==> src/rtl/fu_issue_arbiter_pkg.sv <==
// Shared scheduler types and the ROB age compare used by the FU issue arbiter
// and the RS select logic.
package fu_issue_arbiter_pkg;

  localparam int ROB_DEPTH = 32;
  localparam int ROB_IDX_W = $clog2(ROB_DEPTH);

  typedef struct packed {
    logic [7:0]  tag;
    logic [4:0]  dst;
    logic [31:0] imm;
  } IssueBaseSt;

  typedef struct packed {
    logic [3:0] op;
    logic       sgn;
  } OptionCodeSt;

  typedef enum logic [0:0] {
    IDLE,
    WAIT_DONE
  } FuArbStateE;

  // Entries on opposite sides of the ROB wrap compare in reverse index order.
  function automatic logic rob_older(input logic                 pos_a,
                                     input logic [ROB_IDX_W-1:0] idx_a,
                                     input logic                 pos_b,
                                     input logic [ROB_IDX_W-1:0] idx_b);
    if (pos_a == pos_b) return (idx_a < idx_b);
    else                return (idx_a > idx_b);
  endfunction

endpackage

==> src/rtl/fu_issue_arbiter_age_select.sv <==
// Combinational oldest-of-N selector: one-hot grant of the oldest valid
// request by ROB age, lowest index winning an exact tie.
module fu_age_select
  import fu_issue_arbiter_pkg::*;
#(
  parameter int REQ_NUM = 2
) (
  input  logic [REQ_NUM-1:0]   valid,
  input  logic [REQ_NUM-1:0]   pos_bit,
  input  logic [ROB_IDX_W-1:0] rob_idx [REQ_NUM],
  output logic [REQ_NUM-1:0]   grant,
  output logic                 any_valid
);

  localparam int IW = (REQ_NUM > 1) ? $clog2(REQ_NUM) : 1;

  logic [IW-1:0] best;
  logic          found;

  // Strictly-older replaces the incumbent, so ties keep the lower bank.
  always_comb begin
    grant = '0;
    best  = '0;
    found = 1'b0;
    for (int i = 0; i < REQ_NUM; i++) begin
      if (valid[i] &&
          (!found || rob_older(pos_bit[i], rob_idx[i], pos_bit[best], rob_idx[best]))) begin
        found = 1'b1;
        best  = i[IW-1:0];
      end
    end
    if (found) grant[best] = 1'b1;
    any_valid = found;
  end

endmodule

==> src/rtl/fu_issue_arbiter.sv <==
// Oldest-first issue arbiter in front of one shared FU: single output stage
// plus a hold-off FSM for non-pipelined long-latency operations.
module fu_issue_arbiter
  import fu_issue_arbiter_pkg::*;
#(
  parameter int  REQ_NUM     = 2,
  parameter type OPTION_CODE = OptionCodeSt
) (
  input  logic                 clk,
  input  logic                 rst_n,
  input  logic                 flush_i,
  input  logic [REQ_NUM-1:0]   req_valid_i,
  output logic [REQ_NUM-1:0]   req_ready_o,
  input  IssueBaseSt           req_base_i    [REQ_NUM],
  input  OPTION_CODE           req_oc_i      [REQ_NUM],
  input  logic [REQ_NUM-1:0]   req_pos_bit_i,
  input  logic [ROB_IDX_W-1:0] req_rob_idx_i [REQ_NUM],
  input  logic [REQ_NUM-1:0]   req_long_i,
  output logic                 fu_valid_o,
  input  logic                 fu_ready_i,
  output IssueBaseSt           fu_base_o,
  output OPTION_CODE           fu_oc_o,
  input  logic                 fu_done_i,
  output logic                 busy_o
);

  FuArbStateE   state;
  logic         vld_p0;
  logic         long_p0;
  IssueBaseSt   base_p0;
  OPTION_CODE   oc_p0;

  logic [REQ_NUM-1:0] grant;
  logic               any_valid;
  logic               can_accept;
  logic               accept;
  logic               fu_hs;
  IssueBaseSt         sel_base;
  OPTION_CODE         sel_oc;
  logic               sel_long;

  fu_age_select #(
    .REQ_NUM (REQ_NUM)
  ) u_age_select (
    .valid     (req_valid_i),
    .pos_bit   (req_pos_bit_i),
    .rob_idx   (req_rob_idx_i),
    .grant     (grant),
    .any_valid (any_valid)
  );

  assign fu_hs      = vld_p0 && fu_ready_i;
  assign can_accept = (state == IDLE) && (!vld_p0 || fu_ready_i) && !flush_i;
  assign req_ready_o = (can_accept && rst_n) ? grant : '0;
  assign accept     = any_valid && can_accept;

  always_comb begin
    sel_base = '0;
    sel_oc   = '0;
    sel_long = 1'b0;
    for (int i = 0; i < REQ_NUM; i++) begin
      if (grant[i]) begin
        sel_base = req_base_i[i];
        sel_oc   = req_oc_i[i];
        sel_long = req_long_i[i];
      end
    end
  end

  // Stage p0: output register toward the FU, and the long-op hold-off FSM.
  always_ff @(posedge clk or negedge rst_n) begin
    if (!rst_n) begin
      state   <= IDLE;
      vld_p0  <= 1'b0;
      long_p0 <= 1'b0;
      base_p0 <= '0;
      oc_p0   <= '0;
    end else if (flush_i) begin
      state   <= IDLE;
      vld_p0  <= 1'b0;
      long_p0 <= 1'b0;
    end else begin
      if (accept) begin
        vld_p0  <= 1'b1;
        long_p0 <= sel_long;
        base_p0 <= sel_base;
        oc_p0   <= sel_oc;
      end else if (fu_hs) begin
        vld_p0  <= 1'b0;
        long_p0 <= 1'b0;
      end
      // A refill in the same cycle does not cancel the hold-off.
      case (state)
        IDLE:      if (fu_hs && long_p0) state <= WAIT_DONE;
        WAIT_DONE: if (fu_done_i)        state <= IDLE;
        default:                         state <= IDLE;
      endcase
    end
  end

  assign fu_valid_o = vld_p0;
  assign fu_base_o  = base_p0;
  assign fu_oc_o    = oc_p0;
  assign busy_o     = (state == WAIT_DONE);

endmodule
==> config.mk <==
export PLATFORM = ihp-sg13g2
export DESIGN_NAME = fu_issue_arbiter
export DESIGN_NICKNAME = d
export VERILOG_FILES = /design/src/rtl/fu_issue_arbiter_pkg.sv /design/src/rtl/fu_issue_arbiter_age_select.sv /design/src/rtl/fu_issue_arbiter.sv
export SDC_FILE = /design/constraint.sdc
export NUM_CORES = 1
export LEC_CHECK = 0
export BUFFER_PORTS_ARGS = -buffer_cell sg13g2_buf_4
export CAP_MARGIN = 10
export CORE_MARGIN = 24
export CORE_UTILIZATION = 46
export CTS_BUF_LIST = sg13g2_buf_8
export CTS_CLUSTER_SIZE = 5
export DETAILED_ROUTE_END_ITERATION = 16
export PLACE_DENSITY_LB_ADDON = 0.05
export SKIP_CTS_REPAIR_TIMING = 1
export SLEW_MARGIN = 20
export SYNTH_ARGS = -nofsm -noshare
export SYNTH_HDL_FRONTEND = slang
export SYNTH_SLANG_ARGS = --single-unit
==> constraint.sdc <==
create_clock -name clk -period 2 [get_ports clk]
set_clock_uncertainty 0.1 [all_clocks]
set_input_delay 0.6 -clock clk [delete_from_list [all_inputs] [get_ports clk]]
set_output_delay 0.6 -clock clk [all_outputs]
set_load 0.02 [all_outputs]
Word-level counts from Yosys, hierarchy flattened
Index checks and enable logic that the tools add are counted.
{"block": "word_totals", "reg_bits": 53, "out_inout_bits": 54, "wordCells": 53}
{"block": "op_classes", "n_reduce_logical": 15, "magnitude_cmp": 4, "bitwise_logic": 2, "muxes": 23, "eq_ne": 1}
{"cell": "$mux 45", "count": 2}
{"cell": "$mux 1", "count": 15}
{"cell": "$mux 5", "count": 2}
{"cell": "$logic_and 1x1->1", "count": 8}
{"cell": "$gt 5x5->1", "count": 1}
{"cell": "$lt 5x5->1", "count": 1}
{"cell": "$mux 2", "count": 2}
{"cell": "$logic_not 1->1", "count": 3}
{"cell": "$reduce_bool 3->1", "count": 1}
{"cell": "$logic_or 1x1->1", "count": 2}
{"cell": "$lt 1x2->1 const B", "count": 1}
{"cell": "$not 1->1", "count": 2}
{"cell": "$pmux 1 s2", "count": 1}
{"cell": "$reduce_and 2->1", "count": 1}
{"cell": "$demux 1 s1", "count": 1}
{"cell": "$eq 1x1->1", "count": 1}
{"cell": "$ge 1x1->1 const B", "count": 1}

Longest topological paths before layout
Gate-level depths: netlist of the first run.
{"block": "logic_depth", "ltp_word": 14, "depth_mapped": 9, "depth_no_buf": 6}

Hierarchy
From an unflattened synthesis of the first run, not the netlist that was laid out.
{"block": "unflattened", "hier_cells": 319, "area_unflattened_um2": 5510.3}
{"mod": "fu_issue_arbiter", "cells_each": 293, "area_each_um2": 5254.5, "seq_area_each_um2": 2596.4, "instances": 1}
{"mod": "fu_age_select", "cells_each": 26, "area_each_um2": 255.8, "seq_area_each_um2": 0.0, "instances": 1}

Worst setup path after synthesis of the first run
No wires, ideal clock.
{"block": "synth_timing", "path_type": "in2out", "from": "input req_rob_idx_i[7] (netlist name)", "to": "output req_ready_o[0]", "slack_ns": -0.252, "arrival_time_ns": 1.552, "cell_stages": 9, "cell_sequence": "nand2b_2 > o21ai_1 > a221oi_1 > o21ai_1 > buf_8 > buf_16 > buf_8 > nand3_1 > nor2_1"}
{"block": "synth_via", "elab_chain_len": 11}
{"element": "start, declared", "line_no": "fu_issue_arbiter.sv:17", "rtl": "input logic [ROB_IDX_W-1:0] req_rob_idx_i [REQ_NUM],"}
{"element": "$gt 5x5->1 / $lt 5x5->1 (equally long branches)", "line_no": "fu_issue_arbiter_pkg.sv:30, fu_issue_arbiter_pkg.sv:29"}
{"element": "$mux 1 (*)", "line_no": "fu_issue_arbiter_pkg.sv:29", "rtl": "if (pos_a == pos_b) return (idx_a < idx_b);"}
{"element": "$logic_or 1x1->1 (*)", "line_no": "fu_issue_arbiter_age_select.sv:27", "rtl": "(!found || rob_older(pos_bit[i], rob_idx[i], pos_bit[best], rob_idx[best]))) begin"}
{"element": "$logic_and 1x1->1 (*)", "line_no": "fu_issue_arbiter_age_select.sv:26", "rtl": "if (valid[i] &&"}
{"element": "$mux 1", "line_no": "fu_issue_arbiter_age_select.sv:26"}
{"element": "$lt 1x2->1 (not written as such) / $ge 1x1->1 (equally long branches)", "line_no": "fu_issue_arbiter_age_select.sv:32", "rtl": "if (found) grant[best] = 1'b1;"}
{"element": "$logic_and 1x1->1 (not written as such)", "line_no": "fu_issue_arbiter_age_select.sv:32"}
{"element": "$mux 1 (not written as such)", "line_no": "fu_issue_arbiter_age_select.sv:32"}
{"element": "$demux 1 s1", "line_no": "fu_issue_arbiter_age_select.sv:32"}
{"element": "$mux 2 (*)", "line_no": "fu_issue_arbiter_age_select.sv:32"}
{"element": "$mux 2 (*)", "line_no": "fu_issue_arbiter.sv:54", "rtl": "assign req_ready_o = (can_accept && rst_n) ? grant : '0;"}
{"element": "end, declared", "line_no": "fu_issue_arbiter.sv:13", "rtl": "output logic [REQ_NUM-1:0] req_ready_o,"}
Mark *: on every way between the ends. The rest lies on a longest branch, timed or not.

Worst setup path after layout of the first run
{"block": "layout_timing", "from": "input req_rob_idx_i[7] (netlist name)", "to": "output req_ready_o[1]"}
The elaborated chain is that of the path after synthesis.

==> metrics.cfg, run 1 <==
[synth]
post_synth.cell_area_avg_sq_um = 14.8
synthesis.yosys.warnings = 1
library_cell_with_the_largest_summed_area_after_synthesis = sg13g2_dfrbpq_1
syn_inst = 455
syn_nets = 576
yosysSeqAreaShare_pct = 38.6
synth.top_cell.area_share_pct = 38.6
ys_types = 27
post_synthesis_sequential_element_count = 53
synthesis.area_sq_mm = 0.00673
synth.top_cells.by_area = sg13g2_dfrbpq_1 (39%), sg13g2_nand2_1 (11%), sg13g2_nand4_1 (8.4%)
synth-main-ff-cell = sg13g2_dfrbpq_1

[sta]
final.period_utilization_pct = 113
fanout_violations = 0
max_slew_violation_count = 0
worst_max_slew_pin_slew_ps = 247
slew_limit_headroom_pct = 90.2
setup_viol_count_final = 16
grt_setup_unrepaired = yes
maxClockFrequency_ghz = 0.443
final_critical_path_setup_slack_ps = -258
report.final.hold_viol_count = 0
timing.final.crit_period_ps = 2260

[clock_network]
cts_tree = built
clk_pin_slew_worst_paths_ps = 30
cts-htree-levels = 3
clock_path_buffers = 2
clk_latency_ps = 170
tritoncts_num_sinks = 53
cts_inserted_buffers = 9
cts.root.buffer_cell = sg13g2_buf_8

[floorplanning]
die-height_um = 169
floorplan.core_area_sq_mm = 0.0142
floorplan.die_area_sq_mm = 0.0286
num_io_pins = 175
die-width_um = 169
num_rows = 31
n_taps = 0
starting_density_of_the_core_pct = 47.5

[run]
cap_violations = 0

[pwr]
worst_vdd_drop_uv = 10100
cellPowerDensity_mw_per_mm2 = 342
leakagePower_uw = 0.365
totalPowerFinal_uw = 3290

[worst_setup_path]
endpoint_kind = primary output
worst-endpoint-required_ps = 1300
worst-endpoint-arrival_ps = 1560
startpoint_class_of_the_critical_path = input pin
largest_fanout_of_any_net_on_the_critical_path = 3
setup.worst_path.class = input pin to primary output

[detailed_routing]
drt_wl_total_um = 19100
first_pass_iters = 4
detail_route.iter0.violations = 154
detailroute.wirelength.metal3_um = 8530
detail_route.drc_violations = 0
wl_metal4_um = 358
drt-wirelength-per-cell_um = 27.5
via_per_inst = 5.70
postRouteAntennaNets = 0
highest_layer = Metal4
route.layer.metal2.wl_um = 10200
via_count = 3964

[grt]
grt_antenna_before_repair = 0
vias_in_the_first_global_route = 4209
global_route.overflow_total = 0
grt_pass1_wl_um = 28800
gr-usage-all-layers_pct = 8.88
grt_start_max_net_pins = 9

[placement]
dp_hpwl_um = 16200
total_cell_area_at_the_placement_stage_sq_mm = 0.00930
gp_routability_congestion = 0.550
numPortBuffers = 174

[finish]
finalInstanceArea_sq_mm = 0.00962
post_route_cells_drive_above_1_share_pct = 31.2
n_antenna_cell = 0
nNetsFinal = 815
layout.core_utilization_pct = 67.9
areaGrowthSynthToFinish_pct = 42.9

[status]
failed_checks = setup timing
status = complete, but fails checks

[worst_hold_path]
hold_path_class = register to register

state kept, by name, summed over array words and instances (netlist names):
signal,cells
long_p0,1
fu_base_o,45
fu_oc_o,5
fu_valid_o,1
busy_o,1
critical path: stages:
cell,delay (ps)
sg13g2_buf_16,60
sg13g2_nand2b_2,110
sg13g2_o21ai_1,130
sg13g2_a221oi_1,120
sg13g2_o21ai_1,170
sg13g2_buf_1,120
sg13g2_buf_2,80
sg13g2_a21oi_2,70
sg13g2_buf_8,100
per-layer routing:
metal | vias to the layer above | track usage (%)
Metal2 | 1790 | 22.3
Metal1 | 2096 | -
Metal4 | 0 | 0
Metal5 | - | 0
Metal3 | 78 | 14.2
path summary, 6_finish.rpt:
path                                  start              to  slack, ps  cells past startpoint
max                        req_rob_idx_i[7]  req_ready_o[1]       -260                      9
min                           fu_base_o[32]   fu_base_o[32]        210                      2
max reg2reg                      fu_valid_o    fu_base_o[1]        500                      9
min reg2reg                   fu_base_o[32]   fu_base_o[32]        210                      2
max in group asynchronous             rst_n   fu_base_o[16]        430                      4
min in group asynchronous             rst_n   fu_base_o[29]        530                      1
report_power, final:
part	switching, uW	internal [uW]	total [uW]
registers	75.9	1700	1780
logic	433	478	911
clock network	268	336	604
total	777	2510	3290
cell usage after synthesis (2+ instances only):
cell             count
sg13g2_nand2_1     104
sg13g2_and2_1       54
sg13g2_dfrbpq_1     53
sg13g2_nand3_1      53
sg13g2_nand4_1      52
sg13g2_a21o_1       42
sg13g2_buf_8        17
sg13g2_buf_2        14
sg13g2_a21o_2       10
sg13g2_buf_1         8
sg13g2_nor2b_1       8
sg13g2_buf_4         6
sg13g2_o21ai_1       6
sg13g2_a221oi_1      5
sg13g2_inv_1         4
sg13g2_nor2_1        4
sg13g2_nand2b_1      3
sg13g2_a21oi_1       2
sg13g2_buf_16        2
placed cells by master, fill, tap and decap left out, types with 5 or more instances in the layout:
cell type | netlist | routed
sg13g2_a21o_1 | 42 | 42
sg13g2_a21o_2 | 10 | 10
sg13g2_a221oi_1 | 5 | 5
sg13g2_and2_1 | 54 | 54
sg13g2_buf_1 | 8 | 83
sg13g2_buf_2 | 14 | 12
sg13g2_buf_4 | 6 | 174
sg13g2_buf_8 | 17 | 15
sg13g2_dfrbpq_1 | 53 | 53
sg13g2_inv_1 | 4 | 7
sg13g2_nand2_1 | 104 | 104
sg13g2_nand3_1 | 53 | 53
sg13g2_nand4_1 | 52 | 52
sg13g2_nor2b_1 | 8 | 6
sg13g2_o21ai_1 | 6 | 6
per-stage QoR:
stage          hold WS (ps)  setup slack [ps]  setup TNS, ps  cells
2_1_floorplan           201              -212           -312    455
6_report                213              -258           -782    695
5_1_grt                 231              -311          -3470    695
4_1_cts                 218              -258          -1020    693
3_3_place_gp            205              -162          -5480    681
3_5_place_dp            209              -278          -9090    681
kinds of logic after synthesis:
group,Yosys count,share of synthesized area [%]
muxes,1,0.269
and+or+nand+nor,283,36.8
buffers and inverters,52,11.9
xor gates and xnor gates,1,0.216
AOI/OAI and AO/OA,65,12.2
DFF,53,38.6
cell type report:
type	instances	area [sq um]
repair buffers	276	3420
flip-flops and latches	53	2600
clock inverters	3	16.3
multi-input cells	350	3350
fillers	723	4550
clock buffers	9	212
inverters	4	21.8
(Power assumes the default switching activity.)
==> run 2, diff against run 1 <==
- RECOVER_POWER: not set -> 100
- REMOVE_ABC_BUFFERS: not set -> 1
==> metrics.cfg, run 2 (synthesis results as in run 1) <==
[status]
status = complete, but fails checks
failed_checks = setup timing

[pwr]
cellPowerDensity_mw_per_mm2 = 344
leakagePower_uw = 0.379
worst_vdd_drop_uv = 14800

[finish]
nNetsFinal = 812
largest_register_ffs = 45
n_antenna_cell = 0
finalNonFillerCells = 692
layout.core_utilization_pct = 64.7
areaGrowthSynthToFinish_pct = 36.1
final_cell_mix = sg13g2_buf_1 (126), sg13g2_buf_4 (124), sg13g2_nand2_1 (103)
post_route_cells_drive_above_1_share_pct = 24.4
mostFrequentLayoutCell = sg13g2_buf_1

[clock_network]
cts.root.buffer_cell = sg13g2_buf_8
tritoncts_num_sinks = 53
cts_tree = built
clk_latency_ps = 170
cts_inserted_buffers = 9
clk_pin_slew_worst_paths_ps = 30
clock_path_buffers = 2
cts-htree-levels = 3

[sta]
final.period_utilization_pct = 112
fanout_violations = 0
report.final.hold_viol_count = 0
final_critical_path_setup_slack_ps = -235
fin_worst_hold_slack_ps = 208
worst_max_slew_pin_slew_ps = 254
maxClockFrequency_ghz = 0.447
slew_limit_headroom_pct = 89.9
setup_viol_count_final = 13
timing.final.crit_period_ps = 2230
max_slew_violation_count = 0
grt_setup_unrepaired = yes
fin_tns_setup_ps = -1010

[floorplanning]
floorplan.die_area_sq_mm = 0.0286
floorplan.core_area_sq_mm = 0.0142
die-height_um = 169
starting_density_of_the_core_pct = 47.5
num_io_pins = 175
die-width_um = 169
n_taps = 0
num_rows = 31

[worst_setup_path]
critical_path.max_stage_delay_ps = 180
crit_path_start = req_rob_idx_i[7]
timing.critical_path.cells = buf_16, nand2b_2, o21ai_1, a221oi_1, o21ai_1, nand3_1, nor2_1, buf_4
ff2ff_setup_slack_ps = 360
crit_top_cell = sg13g2_o21ai_1
largest_fanout_of_any_net_on_the_critical_path = 3
r2r_cells = 9
worst-endpoint-required_ps = 1300
path_delay_family = compound AO/OA/AOI/OAI gates
endpoint_kind = primary output
crit-reg2reg-capture = fu_base_o[2]
reg2reg_from = fu_valid_o
slowest_stage = sg13g2_o21ai_1
startpoint_class_of_the_critical_path = input pin
worst-endpoint-arrival_ps = 1530
setup.worst_path.class = input pin to primary output
timing.critical_path.buf_inv = 2

[worst_hold_path]
hold-path-cell-count = 2
whs_endpoint = fu_base_o[44]
min-delay-start = fu_base_o[44]
hold_path_class = register to register

[detailed_routing]
detail_route.iter0.violations = 238
postRouteAntennaNets = 0
drt-wirelength-per-cell_um = 27.4
via_count = 4033
via_per_inst = 5.83
drt_wl_total_um = 19000
first_pass_iters = 4
detail_route.drc_violations = 0

[grt]
grt_pass1_wl_um = 28600
gr-usage-all-layers_pct = 8.82
global_route.overflow_total = 0
grt_start_max_net_pins = 9
grt_antenna_before_repair = 0
vias_in_the_first_global_route = 4158

[placement]
place_worst_setup_slack_ps = -246
dp_hpwl_um = 16000
numPortBuffers = 174
gp_routability_congestion = 0.557
dpl.cell_count = 675

[run]
cap_violations = 0

[run 2: worst max-delay path by stage]
| stage | end | slack, ps | cells after the start |
|---|---|---|---|
| after floorplan | req_ready_o[1] | -2330 | 5 |
| after global placement | fu_base_o[4] | -160 | 10 |
| after detailed placement | fu_base_o[28] | -250 | 10 |
| after CTS | req_ready_o[0] | -190 | 8 |
| after global routing | req_ready_o[0] | -330 | 8 |
| final | req_ready_o[0] | -230 | 8 |
[run 2: power breakdown]
part | switching [uW] | internal, uW
Clock | 267 | 336
Combinational | 434 | 345
Sequential | 67.0 | 1700
[run 2: final cells by class]
cell class / count / area [sq um]
clock buffers: 9 / 212
clock inverters: 3 / 16.3
fillers: 760 / 5010
inverters: 4 / 21.8
multi-input cells: 350 / 3340
flip-flops and latches: 53 / 2600
repair buffers: 273 / 2970
[run 2: routing by layer]
metal   wire length (um)  track usage, %
Metal2              9940            22.0
Metal3              8620            14.2
Metal4               420               0
Metal5                 0               0
[run 2: worst reg2reg max path: cells and delay by family (launching register included)]
| kind | cells | stage delay (ps) |
|---|---|---|
| AND/OR/NAND/NOR | 5 | 560 |
| AO/OA/AOI/OAI | 1 | 120 |
| buffers and inverters | 3 | 550 |
| flip-flops | 1 | 200 |
[run 2: through the flow]
stage / area, sq um / power [uW]
floorplan: 5950 / 2140
global placement: 9190 / 2670
detailed placement: 9190 / 2690
CTS: 9420 / 3300
global route: 9160 / 3290
finish: 9160 / 3150
==> run 3, diff against run 2 <==
- CORE_UTILIZATION: 46 -> 35
==> metrics.cfg, run 3 (synthesis results as in run 1) <==
[worst_setup_path]
timing.critical_path.cells = buf_16, nand2b_2, o21ai_1, a221oi_1, o21ai_1, nand3_1, nor2_1, buf_4
setup.worst_path.class = input pin to primary output
crit_top_cell = sg13g2_o21ai_1
path_delay_family = compound AO/OA/AOI/OAI gates
slowest_stage = sg13g2_o21ai_1
reg2reg_from = fu_valid_o
critical_path.max_stage_delay_ps = 160
largest_fanout_of_any_net_on_the_critical_path = 3
startpoint_class_of_the_critical_path = input pin
endpoint_kind = primary output
crit_path_start = req_rob_idx_i[7]
worst-endpoint-required_ps = 1300
timing.critical_path.buf_inv = 2
worst-endpoint-arrival_ps = 1460

[sta]
slew_limit_headroom_pct = 90.0
fanout_violations = 0
max_slew_violation_count = 0
timing.final.crit_period_ps = 2160
report.final.hold_viol_count = 0
worst_max_slew_pin_slew_ps = 250
maxClockFrequency_ghz = 0.462
final.period_utilization_pct = 108
setup_viol_count_final = 2
grt_setup_unrepaired = yes
fin_tns_setup_ps = -305
final_critical_path_setup_slack_ps = -162

[finish]
n_antenna_cell = 0
n_fill_cell = 1161
mostFrequentLayoutCell = sg13g2_buf_1
largest_register_ffs = 45
post_route_cells_drive_above_1_share_pct = 24.9
final_cell_mix = sg13g2_buf_1 (129), sg13g2_buf_4 (126), sg13g2_nand2_1 (104)
nNetsFinal = 815
areaGrowthSynthToFinish_pct = 37.5
finalNonFillerCells = 695

[placement]
dpl.cell_count = 680
gp_routability_congestion = 0.548
dp_hpwl_um = 16700
numPortBuffers = 174

[pwr]
leakagePower_uw = 0.654
worst_vdd_drop_uv = 5150
cellPowerDensity_mw_per_mm2 = 341

[status]
status = complete, but fails checks
failed_checks = setup timing

[detailed_routing]
detail_route.drc_violations = 0
first_pass_iters = 4
via_count = 3894
route.layer.metal2.wl_um = 10100
drt_wl_total_um = 19800
postRouteAntennaNets = 0
via_per_inst = 5.60
wl_metal4_um = 296
drt-wirelength-per-cell_um = 28.5
detail_route.iter0.violations = 203
detailroute.wirelength.metal3_um = 9360

[clock_network]
cts_tree = built
clk_pin_slew_worst_paths_ps = 30
clock_path_buffers = 2
clk_latency_ps = 170
cts-htree-levels = 3
tritoncts_num_sinks = 53
cts.root.buffer_cell = sg13g2_buf_8
cts_inserted_buffers = 9

[grt]
global_route.overflow_total = 0
gr-usage-all-layers_pct = 7.59
vias_in_the_first_global_route = 4224
grt_start_max_net_pins = 9
grt_antenna_before_repair = 0
grt_pass1_wl_um = 29300

[floorplanning]
num_io_pins = 175
die-height_um = 187
n_taps = 0
floorplan.die_area_sq_mm = 0.0349
num_rows = 36
starting_density_of_the_core_pct = 35.8
floorplan.core_area_sq_mm = 0.0188
die-width_um = 187

[worst_hold_path]
hold_path_class = register to register
min-delay-start = fu_oc_o[1]

[run]
cap_violations = 0

## run 3: worst reg2reg max path: cells and delay by family (launching register included)
family / cells / stage delay, ps
simple gates: 5 / 670
buf+inv: 3 / 550
flops: 1 / 210
## run 3: through the flow
stage / utilization [%] / hold WS [ps] / power, uW / setup WS (ps) / instance area [sq um]
2_1_floorplan: - / 201 / 2140 / -2330 / 5950
4_1_cts: 50.4 / 218 / 3320 / -189 / 9480
5_1_grt: 49.2 / 225 / 3320 / -222 / 9260
3_5_place_dp: 49.2 / 208 / 2700 / -250 / 9250
6_report: 49.2 / 207 / 3150 / -162 / 9260
3_3_place_gp: 49.2 / 204 / 2690 / -192 / 9250
## run 3: final cells by class
type / count / area, sq um / share of cell area, %
Multi-Input combinational cell: 350 / 3350 / 36.2
Sequential cell: 53 / 2600 / 28.1
Timing Repair Buffer: 276 / 3050 / 33.0
Clock buffer: 9 / 212 / 2.29
Clock inverter: 3 / 16.3 / 0.176
Inverter: 4 / 25.4 / 0.274
## run 3: final timing paths
check / cells past startpoint / endpoint / slack [ps]
worst max-delay path: 8 / req_ready_o[0] / -160
worst min-delay path: 2 / fu_oc_o[1] / 210
worst max register to register: 8 / fu_base_o[14] / 370
worst min register to register: 2 / fu_oc_o[1] / 210
max in group asynchronous: 4 / fu_oc_o[2] / 570
min in group asynchronous: 1 / fu_base_o[10] / 540
## run 3: power by group
group / internal, uW / total (uW) / switching (uW)
registers: 1700 / 1770 / 68.5
logic: 353 / 785 / 432
clock network: 336 / 600 / 263
## run 3: layer usage
layer / global-route usage (%) / share of wire (%)
Metal2: 17.9 / 51
Metal3: 12.9 / 47
Metal4: 0.0784 / 1.5
Metal5: 0 / 0
